### src/rtl/qpu_exu_trigger_pkg.sv
// Shared widths, state encoding and channel slice helpers for the QPU
// execution-unit trigger stage.
package qpu_exu_trigger_pkg;

  localparam int TIME_WIDTH          = 16;
  localparam int EVENT_NUM           = 4;
  localparam int QI_EVENT_NUM        = 3;
  localparam int QI_EVENT_WIDTH      = 16;
  localparam int MEASURE_EVENT_WIDTH = 8;
  localparam int EVENT_WIRE_WIDTH    = QI_EVENT_NUM * QI_EVENT_WIDTH
                                     + (EVENT_NUM - QI_EVENT_NUM) * MEASURE_EVENT_WIDTH;
  localparam int STALL_MAX           = 255;
  localparam int STALL_CNT_WIDTH     = 8;

  localparam logic [1:0] ST_IDLE = 2'b00;
  localparam logic [1:0] ST_RUN  = 2'b01;
  localparam logic [1:0] ST_ERR  = 2'b10;

  // Qubit-op channels are packed first, measure channels follow.
  function automatic int chan_width(input int k, input int qi_num,
                                    input int qi_w, input int meas_w);
    return (k < qi_num) ? qi_w : meas_w;
  endfunction

  function automatic int chan_lsb(input int k, input int qi_num,
                                  input int qi_w, input int meas_w);
    return (k < qi_num) ? k * qi_w : qi_num * qi_w + (k - qi_num) * meas_w;
  endfunction

endpackage

### src/rtl/qpu_trigger_chan_reg.sv
// Per-channel capture register: one-cycle valid strobe plus a data slice
// that holds its last captured value between events.
module qpu_trigger_chan_reg #(
  parameter int WIDTH = 16
) (
  input  logic             clk,
  input  logic             rst_n,
  input  logic             capture_i,
  input  logic [WIDTH-1:0] data_i,
  output logic             valid_o,
  output logic [WIDTH-1:0] data_o
);

  logic             valid_q;
  logic [WIDTH-1:0] data_q;

  // NOTE: the data slice is a handful of output flops, not a memory, and the
  // front ends expect zeros after reset, so it is reset along with the strobe.
  always_ff @(posedge clk or negedge rst_n) begin
    if (!rst_n) begin
      valid_q <= 1'b0;
      data_q  <= '0;
    end else begin
      valid_q <= capture_i;
      if (capture_i) data_q <= data_i;
    end
  end

  assign valid_o = valid_q;
  assign data_o  = data_q;

endmodule

### src/rtl/qpu_exu_trigger.sv
// Timing/dispatch stage behind the EXU time/event queue: owns the timeline
// counter, triggers the queue, registers released events per channel.
module qpu_exu_trigger
  import qpu_exu_trigger_pkg::*;
#(
  parameter int TIME_WIDTH_P          = TIME_WIDTH,
  parameter int EVENT_NUM_P           = EVENT_NUM,
  parameter int QI_EVENT_NUM_P        = QI_EVENT_NUM,
  parameter int QI_EVENT_WIDTH_P      = QI_EVENT_WIDTH,
  parameter int MEASURE_EVENT_WIDTH_P = MEASURE_EVENT_WIDTH,
  parameter int EVENT_WIRE_WIDTH_P    = QI_EVENT_NUM_P * QI_EVENT_WIDTH_P
                                      + (EVENT_NUM_P - QI_EVENT_NUM_P) * MEASURE_EVENT_WIDTH_P,
  parameter int STALL_MAX_P           = STALL_MAX,
  parameter int STALL_CNT_WIDTH_P     = STALL_CNT_WIDTH
) (
  input  logic                          clk,
  input  logic                          rst_n,
  input  logic                          run_start,
  input  logic                          run_stop,
  input  logic                          tmr_clk_ena,
  output logic                          tmr_trigger,
  output logic [TIME_WIDTH_P-1:0]       tmr_value,
  input  logic [EVENT_NUM_P-1:0]        evq_i_valid,
  input  logic [EVENT_WIRE_WIDTH_P-1:0] evq_i_data,
  output logic [EVENT_NUM_P-1:0]        chan_o_valid,
  output logic [EVENT_WIRE_WIDTH_P-1:0] chan_o_data,
  output logic                          tmr_wrap,
  output logic                          stall_err,
  output logic                          busy
);

  logic [1:0]                   state_q, state_d;
  logic [TIME_WIDTH_P-1:0]      timer_q, timer_d;
  logic [STALL_CNT_WIDTH_P-1:0] stall_q, stall_d;
  logic                         stall_err_q, stall_err_d;
  logic                         wrap_q, wrap_d;
  logic                         running;
  logic                         advance;

  assign running = (state_q == ST_RUN);

  // NOTE: every signal assigned here gets a default first, so no path through
  // the case can leave one unassigned and infer a latch.
  always_comb begin
    state_d     = state_q;
    stall_err_d = stall_err_q;
    case (state_q)
      ST_IDLE: if (!run_stop && run_start) state_d = ST_RUN;
      ST_RUN: begin
        if (run_stop) begin
          state_d = ST_IDLE;
        end else if (!tmr_clk_ena &&
                     stall_q == STALL_CNT_WIDTH_P'(STALL_MAX_P - 1)) begin
          state_d     = ST_ERR;
          stall_err_d = 1'b1;
        end
      end
      ST_ERR:  if (run_stop) state_d = ST_IDLE;
      default: state_d = ST_IDLE;
    endcase
    if (run_stop) stall_err_d = 1'b0;
  end

  // Time only moves while staying in RUN; the error exit needs ena low anyway.
  assign advance = running && !run_stop && tmr_clk_ena;

  always_comb begin
    timer_d = timer_q;
    if (state_d == ST_IDLE)  timer_d = '0;
    else if (advance)        timer_d = timer_q + TIME_WIDTH_P'(1);
    wrap_d  = advance && (timer_q == '1);
    stall_d = (running && !tmr_clk_ena) ? stall_q + STALL_CNT_WIDTH_P'(1) : '0;
  end

  // NOTE: state flops use non-blocking assignments so every flop samples the
  // pre-edge values computed above, independent of statement order.
  always_ff @(posedge clk or negedge rst_n) begin
    if (!rst_n) begin
      state_q     <= ST_IDLE;
      timer_q     <= '0;
      stall_q     <= '0;
      stall_err_q <= 1'b0;
      wrap_q      <= 1'b0;
    end else begin
      state_q     <= state_d;
      timer_q     <= timer_d;
      stall_q     <= stall_d;
      stall_err_q <= stall_err_d;
      wrap_q      <= wrap_d;
    end
  end

  assign tmr_trigger = running;
  assign tmr_value   = timer_q;
  assign tmr_wrap    = wrap_q;
  assign stall_err   = stall_err_q;
  assign busy        = (state_q != ST_IDLE);

  for (genvar k = 0; k < EVENT_NUM_P; k++) begin : g_chan
    localparam int W   = chan_width(k, QI_EVENT_NUM_P, QI_EVENT_WIDTH_P,
                                    MEASURE_EVENT_WIDTH_P);
    localparam int LSB = chan_lsb(k, QI_EVENT_NUM_P, QI_EVENT_WIDTH_P,
                                  MEASURE_EVENT_WIDTH_P);

    qpu_trigger_chan_reg #(
      .WIDTH (W)
    ) u_chan_reg (
      .clk       (clk),
      .rst_n     (rst_n),
      .capture_i (running && evq_i_valid[k]),
      .data_i    (evq_i_data[LSB +: W]),
      .valid_o   (chan_o_valid[k]),
      .data_o    (chan_o_data[LSB +: W])
    );
  end

endmodule

### config.mk
export PLATFORM = asap7
export DESIGN_NAME = qpu_exu_trigger
export DESIGN_NICKNAME = d
export VERILOG_FILES = /design/src/rtl/qpu_exu_trigger_pkg.sv /design/src/rtl/qpu_trigger_chan_reg.sv /design/src/rtl/qpu_exu_trigger.sv
export SDC_FILE = /design/constraint.sdc
export NUM_CORES = 1
export LEC_CHECK = 0
export BUFFER_PORTS_ARGS = -buffer_cell BUFx4_ASAP7_75t_R
export CORE_ASPECT_RATIO = 1.4
export CORE_MARGIN = 2
export CORE_UTILIZATION = 47
export CORNER = WC
export DETAILED_ROUTE_END_ITERATION = 10
export PLACE_DENSITY = 0.8
export SKIP_LAST_GASP = 1
export SYNTH_ARGS = -nofsm -noshare
export SYNTH_HDL_FRONTEND = slang
export SYNTH_HIERARCHICAL = 1
export SYNTH_MINIMUM_KEEP_SIZE = 0
export SYNTH_SLANG_ARGS = --single-unit
### constraint.sdc
# times in ps, capacitances in fF
create_clock -name clk -period 430 [get_ports clk]
set_input_delay 86 -clock clk [delete_from_list [all_inputs] [get_ports clk]]
set_output_delay 86 -clock clk [all_outputs]
set_load 2 [all_outputs]
* Yosys cells after proc, flatten, opt, wreduce, memory -nomap -nowiden
Cells that the tools add are included.
Word-level totals: register bits after elaboration 88, bits of input ports 65, output and inout bits 80, word-level logic and storage cells 49
Cells by class: add/subtract/negate cells 2, equality and inequality tests 4, multiplexer cells 11, reductions and logical operators 19
Operator list (count):
- $mux W16 | 2
- $add A16 B1 Y16 const B | 1
- $eq A16 B16 Y1 const B | 1
- $logic_and A1 B1 Y1 | 10
- $add A8 B1 Y8 const B | 1
- $eq A8 B8 Y1 const B | 1
- $mux W2 | 4
- $mux W8 | 1
- $reduce_bool A2 Y1 | 4
- $pmux W2 S3 | 1
- $logic_not A2 Y1 | 2
- $mux W1 | 3
- $eq A2 B1 Y1 const B | 1
- $eq A2 B2 Y1 const B | 1
- $logic_not A1 Y1 | 2
- $reduce_and A2 Y1 | 1

* Depth between registers and ports, before layout
Gate-level depths: netlist of the first run.
word-level depth 7, mapped depth 7, depth with buffers taken out 5

* Modules after synthesis
The synthesis of the first run kept the hierarchy.
Modules (own cells, without submodules):
- qpu_trigger_chan_reg at g_chan[0].u_chan_reg ... | instances 3, cells each 71, area an instance 10.804 sq um, seq. area each 6.444 sq um
- qpu_exu_trigger | instances 1, cells each 149, area an instance 21.535 sq um, seq. area each 10.614 sq um
- qpu_trigger_chan_reg at g_chan[3].u_chan_reg | instances 1, cells each 38, area an instance 5.905 sq um, seq. area each 3.412 sq um

* Least setup slack after synthesis of the first run
OpenSTA, ideal clock, no wires.
kind flip-flop to flip-flop, from register timer_q[1], in the netlist tmr_value[1], to register timer_q[15], in the netlist tmr_value[15], library setup time 33.2 ps, data arrival time 424.9 ps, required time 396.8 ps, path slack -28.1 ps, stages on the path, launching flop included 7, path buffers 1, clock period less this slack 458.1 ps, path through DFFASRHQNx1 -> OR4x1 -> OR5x1 -> BUFx6f -> OR5x1 -> XNOR2x1 -> AND2x4
Between the ends: cells in the longest elaborated chain, start to end 3
RTL lines:
- start: declaration | RTL line qpu_exu_trigger.sv:33 | logic [TIME_WIDTH_P-1:0] timer_q, timer_d;
- start signal: assignment | RTL line qpu_exu_trigger.sv:86 | timer_q <= timer_d;
- $add A16 B1 Y16 | RTL line qpu_exu_trigger.sv:70 | else if (advance) timer_d = timer_q + TIME_WIDTH_P'(1);
- $mux W16 | RTL line qpu_exu_trigger.sv:70
- $mux W16 | RTL line qpu_exu_trigger.sv:69 | if (state_d == ST_IDLE) timer_d = '0;
No other way between the ends. The select of a mux whose other input is x is not followed. A chain may end at the register's enable or synchronous reset.

* Worst setup path after layout of the first run
from register timer_q[3], in the netlist tmr_value[3], to register timer_q[7], in the netlist tmr_value[7]
Same word-level chain as after synthesis.

==> out/summary.txt, run 1 <==
Fillcell total -> 643
Insertion delay to the later sink of the worst-skew pair -> 93 ps
Sequential share of the synthesized area -> 55.7%
Period utilization -> 105%
Final setup fails -> 7
Worst r2r src -> tmr_value[3]$_DFFE_PN0P_
Peak Freq -> 2220 MHz
Critical path class -> flop to flop
First DRT Iteration DRCs -> 103
Most frequent cells after synthesis -> DFFASRHQNx1, INVx1, NOR2x1
GP Congestion -> 0.557
Synth area leaders -> DFFASRHQNx1, NOR2x1, AO21x2
GRT overflow -> 0
Final min period -> 451 ps
Pre-Repair DR Iteration Count -> 3
I/O pins -> 145
Syn. warnings -> 36
WL per Instance -> 1.83 um
Die height -> 17.4 um
Crit path DAT -> 517 ps
Core Util, Final -> 67.7%
TritonCTS clock tree -> done
Hold Path Class -> input pin to asynchronous set/reset pin
Post-DRT Antenna Nets -> 0
Largest net degree at the start of global routing -> 40
Max cap viols -> 0
Ys flop type -> DFFASRHQNx1
Row count -> 48
Clk_skew -> 6.86 ps
Clk slew on worst S/H paths -> 36 ps
Leak Pwr -> 895 nW
Pre-CTS setup slack -> -20.7 ps
CTS hold repair buffers -> 0
Startpoint Class -> flop
Footprint of the multi-input gates -> 19.6 um^2
Syn Area/Cell -> 0.150 um^2
WL final -> 1.39 mm
Layout cell share with drive strength beyond 1 -> 39.9%
Root buffer cell -> BUFx4
Slew headroom -> 54.6%
DRC -> 0
Violated checks -> setup timing
Fraction of registers with async set/reset -> 100%
Vias in the first global route -> 4216
Top cell type's share of synthesized area -> 55.7%
Slew @ Worst Pin -> 145 ps
Biggest area consumer among synthesized cells -> DFFASRHQNx1
Hold Fails Final Rpt -> 0
Register area -> 33.4 um^2
Core area -> 122 um^2
Worst reg2reg path depth -> 6
Number of clock sinks -> 88
Status -> finished with violations
Initial core utilization -> 48.9%
CTS buffer count -> 9
First-pass GRT wire length -> 2.16 mm
CP max FO -> 6
Worst R2R End -> tmr_value[7]$_DFFE_PN0P_
Antenna cells -> 0
CP startpoint -> tmr_value[3]$_DFFE_PN0P_
Worst-case clock buffer depth -> 2
Worst path required time -> 496 ps
Die Footprint -> 235 um^2
Post-DP HPWL -> 1.14 mm
Cells after synthesis -> 400
Die W -> 13.5 um
Area grow syn2layout -> 38.4%
Cell Area, Synth -> 59.9 um^2
Synth cell types -> 30
Nets -> 721
Port-buffer cells -> 144
H-tree lvl count -> 3
CP endpoint kind -> flop
DR vias/cell -> 5.84
Power per cell area -> 5300 mW/mm^2
Max IR drop VDD -> 0.00193 V
Final worst slack -> -21.0 ps
Post-synthesis register bit count -> 88
Via count -> 4420
Setup slack, reg-to-reg -> -21 ps
Max Slew Vio Count -> 0
RSZ-0062 raised after global routing -> yes
Total Routing Usage GR -> 7.15%
[layout make-up]
class,count,area share (%)
multi-input cells,202,23.7
tie cells,88,4.65
flip-flops and latches,88,40.3
clock inverters,1,0.106
repair buffers,179,21.1
clock buffers,15,2.16
well taps,96,3.38
inverters,88,4.66
[routing by layer]
layer | track usage, % | routed length [um] | up-vias
M7 | 0 | 0 | -
M6 | 0 | 0 | 0
M5 | 5.48 | 166 | 2
M4 | 2.45 | 122 | 120
M3 | 14.1 | 676 | 301
M2 | 13.2 | 423 | 2344
M1 | - | - | 1653
[registers in the layout (all words and copies together), names as in the netlist]
register                   cells
g_chan.u_chan_reg/data_o      56
g_chan.u_chan_reg/valid_o      4
stall_err                      1
stall_q                        8
state_q                        2
tmr_value                     16
tmr_wrap                       1
[cell families (layout without fill, tap and decap cells)]
group / Yosys count / count (layout) / synth area share [%]
XOR/XNOR: 6 / 6 / 1.66
AO/OA/AOI/OAI: 70 / 70 / 11.9
other: 5 / 88 / 0.365
buffers and inverters: 105 / 283 / 11.1
AND/OR/NAND/NOR: 126 / 126 / 19.2
flip-flops: 88 / 88 / 55.7
[metrics by stage]
step	cell area [um^2]	power, W	instances	hold slack, ps	TNS (ps)
after floorplan	63.5	0.000262	483	57.8	-52.0
after global placement	80.5	0.000322	735	85.8	-54.6
after detailed placement	80.5	0.000324	735	86.1	-90.6
after CTS	82.6	0.000442	753	11.3	-114
after global routing	82.9	0.000454	757	7.40	-177
final	82.9	0.000439	757	10.7	-108
[worst max path at each step]
stage                                            to  slack, ps  cells past startpoint
after floorplan           tmr_value[15]$_DFFE_PN0P_        -24                      6
after global placement     tmr_value[7]$_DFFE_PN0P_        -17                      6
after detailed placement   tmr_value[7]$_DFFE_PN0P_        -21                      6
after CTS                  tmr_value[7]$_DFFE_PN0P_        -20                      6
after global routing      tmr_value[10]$_DFFE_PN0P_        -30                      6
final                      tmr_value[7]$_DFFE_PN0P_        -21                      6
[placed cells by master, fill, tap and decap left out, types with 6 or more instances in the layout]
cell / netlist / routed
AO21x1: 13 / 13
NAND2x1: 13 / 13
INVx1: 88 / 87
BUFx2: 1 / 28
OR3x1: 13 / 13
AO21x2: 40 / 40
TIEHIx1: 5 / 88
AND2x2: 9 / 9
AND3x1: 19 / 19
OAI21x1: 8 / 8
DFFASRHQNx1: 88 / 88
NOR2x1: 52 / 52
BUFx3: 1 / 6
OR5x1: 8 / 8
BUFx4: 0 / 153
[critical path: stages, from the launching register on]
cell and delay [ps]:
DFFASRHQNx1 98, OR4x1 62, OR5x1 93, BUFx3 45, OR4x2 75, XNOR2x1 20
AND2x2 32
[report_power, final]
| group | switching, W | internal, W |
|---|---|---|
| clock network | 0.0000590 | 0.0000598 |
| logic | 0.0000578 | 0.0000776 |
| registers | 0.0000157 | 0.000168 |
[what timing repair did]
action,CTS,global route
setup buffers,2,4
gates cloned,0,0
gates resized for setup,2,1
endpoints found under the setup margin,9,10
pin swaps,6,2
No activity file was read; power rests on OpenSTA's default activity.
==> run 2, diff against run 1 <==
SETUP_SLACK_MARGIN = 2.0   (was default)
==> run 2 against run 1 <==
Net effect:
- the run still ends with setup timing unresolved
- final area down 0.12%
- combinational power about the same
- via count down 2.0%
- clock power down 13%
- register-to-register slack worse by 2 ps
- worst hold slack better by 5.5 ps
- flip-flop and latch count unchanged
- clock skew up 0.23 ps
- routed wire length up 0.43%
- sequential share of layout area about the same
- cell count unchanged
- largest power group unchanged
==> out/summary.txt, run 2 (synthesized netlist as in run 1, its figures left out) <==
Status -> finished with violations
Violated checks -> setup timing
Core Util, Final -> 67.6%
Critical path class -> flop to flop
Final worst slack -> -22.8 ps
Vias in the first global route -> 4216
CP endpoint kind -> flop
Number of clock sinks -> 88
Largest net degree at the start of global routing -> 47
First DRT Iteration DRCs -> 118
Non-Filler Instances -> 757
Initial core utilization -> 48.9%
Port-buffer cells -> 144
Crit path DAT -> 518 ps
Most frequent cells in the layout -> BUFx4, DFFASRHQNx1, TIEHIx1
TritonCTS clock tree -> done
Clk slew on worst S/H paths -> 38 ps
WL per Instance -> 1.84 um
Pre-CTS setup slack -> -23.9 ps
GRT overflow -> 0
Hold WS -> 16.2 ps
CTS buffer count -> 9
RSZ-0062 raised after global routing -> yes
Root buffer cell -> BUFx4
DRT M2 WL -> 434 um
CP max FO -> 6
Placed insts -> 735
Final min period -> 453 ps
Hold Path Class -> input pin to asynchronous set/reset pin
Die W -> 13.5 um
Post-DRT Antenna Nets -> 0
Max Slew Vio Count -> 0
Peak Freq -> 2210 MHz
Final setup fails -> 8
Post-DP HPWL -> 1.13 mm
Layout cell share with drive strength beyond 1 -> 39.9%
Power per cell area -> 5120 mW/mm^2
Leak Pwr -> 896 nW
DR vias/cell -> 5.72
DRC -> 0
Max cap viols -> 0
Antenna cells -> 0
Commonest non-fill, non-tap cell in the layout -> BUFx4
Max FFs per register -> 56
I/O pins -> 145
Max IR drop VDD -> 0.00187 V
GP Congestion -> 0.564
Insertion delay to the later sink of the worst-skew pair -> 93 ps
Worst-case clock buffer depth -> 2
Period utilization -> 105%
Startpoint Class -> flop
Detail Route M4 WL -> 107 um
Die height -> 17.4 um
Routed length on M3 -> 678 um
Slew headroom -> 44.8%
Row count -> 48
Area grow syn2layout -> 38.3%
Nets -> 723
Total Routing Usage GR -> 7.16%
Pre-Repair DR Iteration Count -> 4
H-tree lvl count -> 3
Worst path required time -> 495 ps
Die Footprint -> 235 um^2
Fillcell total -> 633
Hold Fails Final Rpt -> 0
Core area -> 122 um^2
First-pass GRT wire length -> 2.14 mm
Clk_skew -> 7.08 ps
WL final -> 1.40 mm
Via count -> 4331
Setup slack, reg-to-reg -> -23 ps
Slew @ Worst Pin -> 177 ps
run 2: cell count changes in the layout (fill, tap and decap cells not counted):
| cell | delta |
|---|---|
| INVx3 | +3 |
| BUFx2 | -2 |
| BUFx3 | -1 |
| BUFx6f | +1 |
| INVx4 | -1 |
| BUFx10 | -1 |
| BUFx8 | -1 |
| BUFx5 | +2 |
run 2: what timing repair did:
item | in CTS | in global routing
hold buffers | 0 | 0
endpoints found under the setup margin | 9 | 11
gates resized for setup | 2 | 3
pin swaps | 5 | 5
setup buffers | 5 | 3
run 2: per-layer routing:
layer	GRT usage (%)	up-vias	share of wire, %
M7	0	-	0
M6	0	2	0
M5	5.80	4	12
M4	2.09	119	7.7
M3	14.2	272	49
M2	13.2	2279	31
M1	-	1655	-
run 2: area by class of cell:
type	count	area, um^2	share of cell area [%]
Clock buffer	11	1.27	1.53
Clock inverter	3	0.219	0.264
Inverter	88	3.86	4.67
Multi-Input combinational cell	202	19.6	23.7
Sequential cell	88	33.4	40.3
Tap cell	96	2.80	3.38
Tie cell	88	3.85	4.65
Timing Repair Buffer	181	17.8	21.5
run 2: power breakdown:
group | total, W | switching (W) | internal (W) | leakage (nW)
logic | 0.000136 | 0.0000577 | 0.0000778 | 681
registers | 0.000184 | 0.0000156 | 0.000168 | 191
clock network | 0.000104 | 0.0000595 | 0.0000440 | 24.6
run 2: metrics by stage:
stage | TNS (ps) | total power (W) | area, um^2
after detailed placement | -79.3 | 0.000325 | 80.6
after global placement | -48.8 | 0.000322 | 80.6
after CTS | -84.9 | 0.000426 | 82.4
final | -101 | 0.000424 | 82.8
after floorplan | -52.0 | 0.000262 | 63.5
after global routing | -185 | 0.000439 | 82.8
run 2: worst max-delay path: stages (launching register included):
cell and delay (ps):
DFFASRHQNx1 97, OR4x1 62, OR5x1 91, BUFx3 44, OR4x2 75, XNOR2x1 21, AND2x2 33
run 2: path summary, 6_finish.rpt:
path                                          startpoint  cells past startpoint                                           to
worst max-delay path            tmr_value[0]$_DFFE_PN0P_                      6                     tmr_value[7]$_DFFE_PN0P_
worst min-delay path                               rst_n                      1                     tmr_value[9]$_DFFE_PN0P_
worst max register to register  tmr_value[0]$_DFFE_PN0P_                      6                     tmr_value[7]$_DFFE_PN0P_
worst min register to register     stall_err$_DFFE_PN0P_                      1                        stall_err$_DFFE_PN0P_
max in group asynchronous                          rst_n                      2  g_chan[0].u_chan_reg/data_o[12]$_DFFE_PN0P_
min in group clk                          evq_i_data[53]                      2   g_chan[3].u_chan_reg/data_o[5]$_DFFE_PN0P_
==> run 3, diff against run 2 <==
CORE_MARGIN = 1.5   (was 2)
==> run 3 against run 2 <==
Net effect:
- the flow still finishes with violations (setup timing)
- register-to-register slack improved by 3 ps
- sequential power barely moved
- critical path depth did not move
- clock skew fell by 0.12 ps
- combinational power barely moved
- first-iteration DRC count fell by 19%
- via count fell by 1.3%
- cell count fell by 0.79%
- largest cell class unchanged
==> out/summary.txt, run 3 (synthesized netlist as in run 1, its figures left out) <==
Power per cell area -> 5160 mW/mm^2
CP delay by family, top -> simple AND/OR/NAND/NOR gates
Number of clock sinks -> 88
Insertion delay to the later sink of the worst-skew pair -> 91 ps
Hold WS -> 11.6 ps
Final setup fails -> 6
RSZ-0062 raised after global routing -> yes
Clk_skew -> 6.96 ps
Total Routing Usage GR -> 7.81%
Worst-case clock buffer depth -> 2
Hold Fails Final Rpt -> 0
Antenna cells -> 0
Hold Path Class -> input pin to asynchronous set/reset pin
TritonCTS clock tree -> done
Critical path class -> flop to flop
Comb pwr share -> 32.0%
CP endpoint kind -> flop
Fraction of power spent switching nets -> 30.5%
Root buffer cell -> BUFx4
Port-buffer cells -> 144
Most frequent cells in the layout -> BUFx4, DFFASRHQNx1, TIEHIx1
Max IR drop VDD -> 0.00193 V
CP max FO -> 6
CP startpoint -> tmr_value[0]$_DFFE_PN0P_
Vias in the first global route -> 4171
Startpoint Class -> flop
M3 Use GR -> 16.5%
Routing usage on M2 -> 14.8%
Cell Chain, Critical Path -> OR4x1 -> OR5x1 -> OR3x1 -> BUFx3 -> OAI21x1 -> AND3x1
Non-Filler Instances -> 751
Clk slew on worst S/H paths -> 38 ps
Layout cell share with drive strength beyond 1 -> 39.2%
Post-DRT Antenna Nets -> 0
M4 Use GR -> 2.56%
Pre-Repair DR Iteration Count -> 4
I/O pins -> 145
Worst r2r src -> tmr_value[0]$_DFFE_PN0P_
Crit path buf inv count -> 1
Setup TNS -> -88.8 ps
Fillcell total -> 679
NetSw -> 0.000130 W
Global route hottest layer -> M3
Max Slew Vio Count -> 0
Slew headroom -> 59.4%
DR vias/cell -> 5.69
H-tree lvl count -> 3
Critical-path top delay cell -> DFFASRHQNx1
Pre-CTS setup slack -> -14.5 ps
Die Footprint -> 205 um^2
Commonest non-fill, non-tap cell in the layout -> BUFx4
WP depth -> 6
Max cap viols -> 0
Area grow syn2layout -> 37.6%
Worst path required time -> 491 ps
Initial core utilization -> 47.6%
Placed insts -> 735
WL per Instance -> 1.73 um
Period utilization -> 105%
Critical path endpoint -> tmr_value[12]$_DFFE_PN0P_
Status -> finished with violations
CTS buffer count -> 9
Setup slack, reg-to-reg -> -20 ps
Leak Pwr -> 888 nW
CTS hold repair buffers -> 0
Post-DP HPWL -> 1.05 mm
DRC -> 0
Row count -> 49
WL final -> 1.30 mm
Crit path DAT -> 511 ps
First DRT Iteration DRCs -> 95
Final min period -> 450 ps
GRT overflow -> 0
Nets -> 715
Reg power frac -> 43.3%
Core Util, Final -> 65.5%
Violated checks -> setup timing
Die W -> 12.5 um
Internal power -> 0.000294 W
Via count -> 4275
First-pass GRT wire length -> 2.05 mm
Peak Freq -> 2220 MHz
Worst reg2reg path depth -> 6
Max FFs per register -> 56
GP Congestion -> 0.544
Largest net degree at the start of global routing -> 38
Core area -> 126 um^2
Clock power frac -> 24.7%
Die height -> 16.4 um
Largest stage delay, worst path -> 97 ps
Final worst slack -> -19.8 ps
Worst R2R End -> tmr_value[12]$_DFFE_PN0P_
Slew @ Worst Pin -> 130 ps
-- run 3: what timing repair did --
| action | 4_1_cts | 5_1_grt |
|---|---|---|
| resized for setup | 1 | 4 |
| setup buffers | 0 | 2 |
| setup endpoints to repair | 8 | 11 |
| pin swaps | 2 | 3 |
-- run 3: per-stage QoR --
stage	area [um^2]	total power, W
after floorplan	63.5	0.000262
after global placement	80.6	0.000322
after detailed placement	80.6	0.000324
after CTS	82.1	0.000428
after global routing	82.3	0.000440
final	82.3	0.000425
-- run 3: worst min-delay path by stage --
stage | from | end | slack (ps) | cells past startpoint
after floorplan | rst_n | g_chan[0].u_chan_reg/data_o[0]$_DFFE_PN0P_ | 58 | 0
after global placement | stall_err$_DFFE_PN0P_ | stall_err$_DFFE_PN0P_ | 86 | 1
after detailed placement | stall_err$_DFFE_PN0P_ | stall_err$_DFFE_PN0P_ | 88 | 1
after CTS | rst_n | g_chan[3].u_chan_reg/data_o[0]$_DFFE_PN0P_ | 12 | 1
after global routing | rst_n | g_chan[3].u_chan_reg/data_o[0]$_DFFE_PN0P_ | 9 | 1
final | rst_n | g_chan[3].u_chan_reg/data_o[0]$_DFFE_PN0P_ | 12 | 1
-- run 3: worst register-to-register path, stage delays in order (launching register included) --
cell and delay (ps):
DFFASRHQNx1 97, OR4x1 63, OR5x1 96, OR3x1 66, BUFx3 42, OAI21x1 19, AND3x1 39
-- run 3: area by class of cell --
| type | count | area (um^2) | share of cell area [%] |
|---|---|---|---|
| inverter | 88 | 3.89 | 4.73 |
| sequential | 88 | 33.4 | 40.5 |
| clock buffer | 14 | 1.52 | 1.84 |
| tie | 88 | 3.85 | 4.68 |
| timing repair buffer | 173 | 17.2 | 20.9 |
| multi-input combinational | 202 | 19.6 | 23.8 |
| tap | 98 | 2.86 | 3.47 |
-- run 3: per-layer routing --
layer | wire length, um | vias to the layer above
M1 | - | 1640
M2 | 393 | 2268
M3 | 665 | 264
M4 | 111 | 103
M5 | 129 | 0
M6 | 0 | 0
M7 | 0 | -
-- run 3: power by group through the flow --
stage	clock, W	combinational (W)	sequential, W
after floorplan	0	0.0000760	0.000186
after global placement	0	0.000135	0.000187
after detailed placement	0	0.000136	0.000188
after CTS	0.000107	0.000137	0.000184
after global routing	0.000111	0.000143	0.000185
final	0.000105	0.000136	0.000184
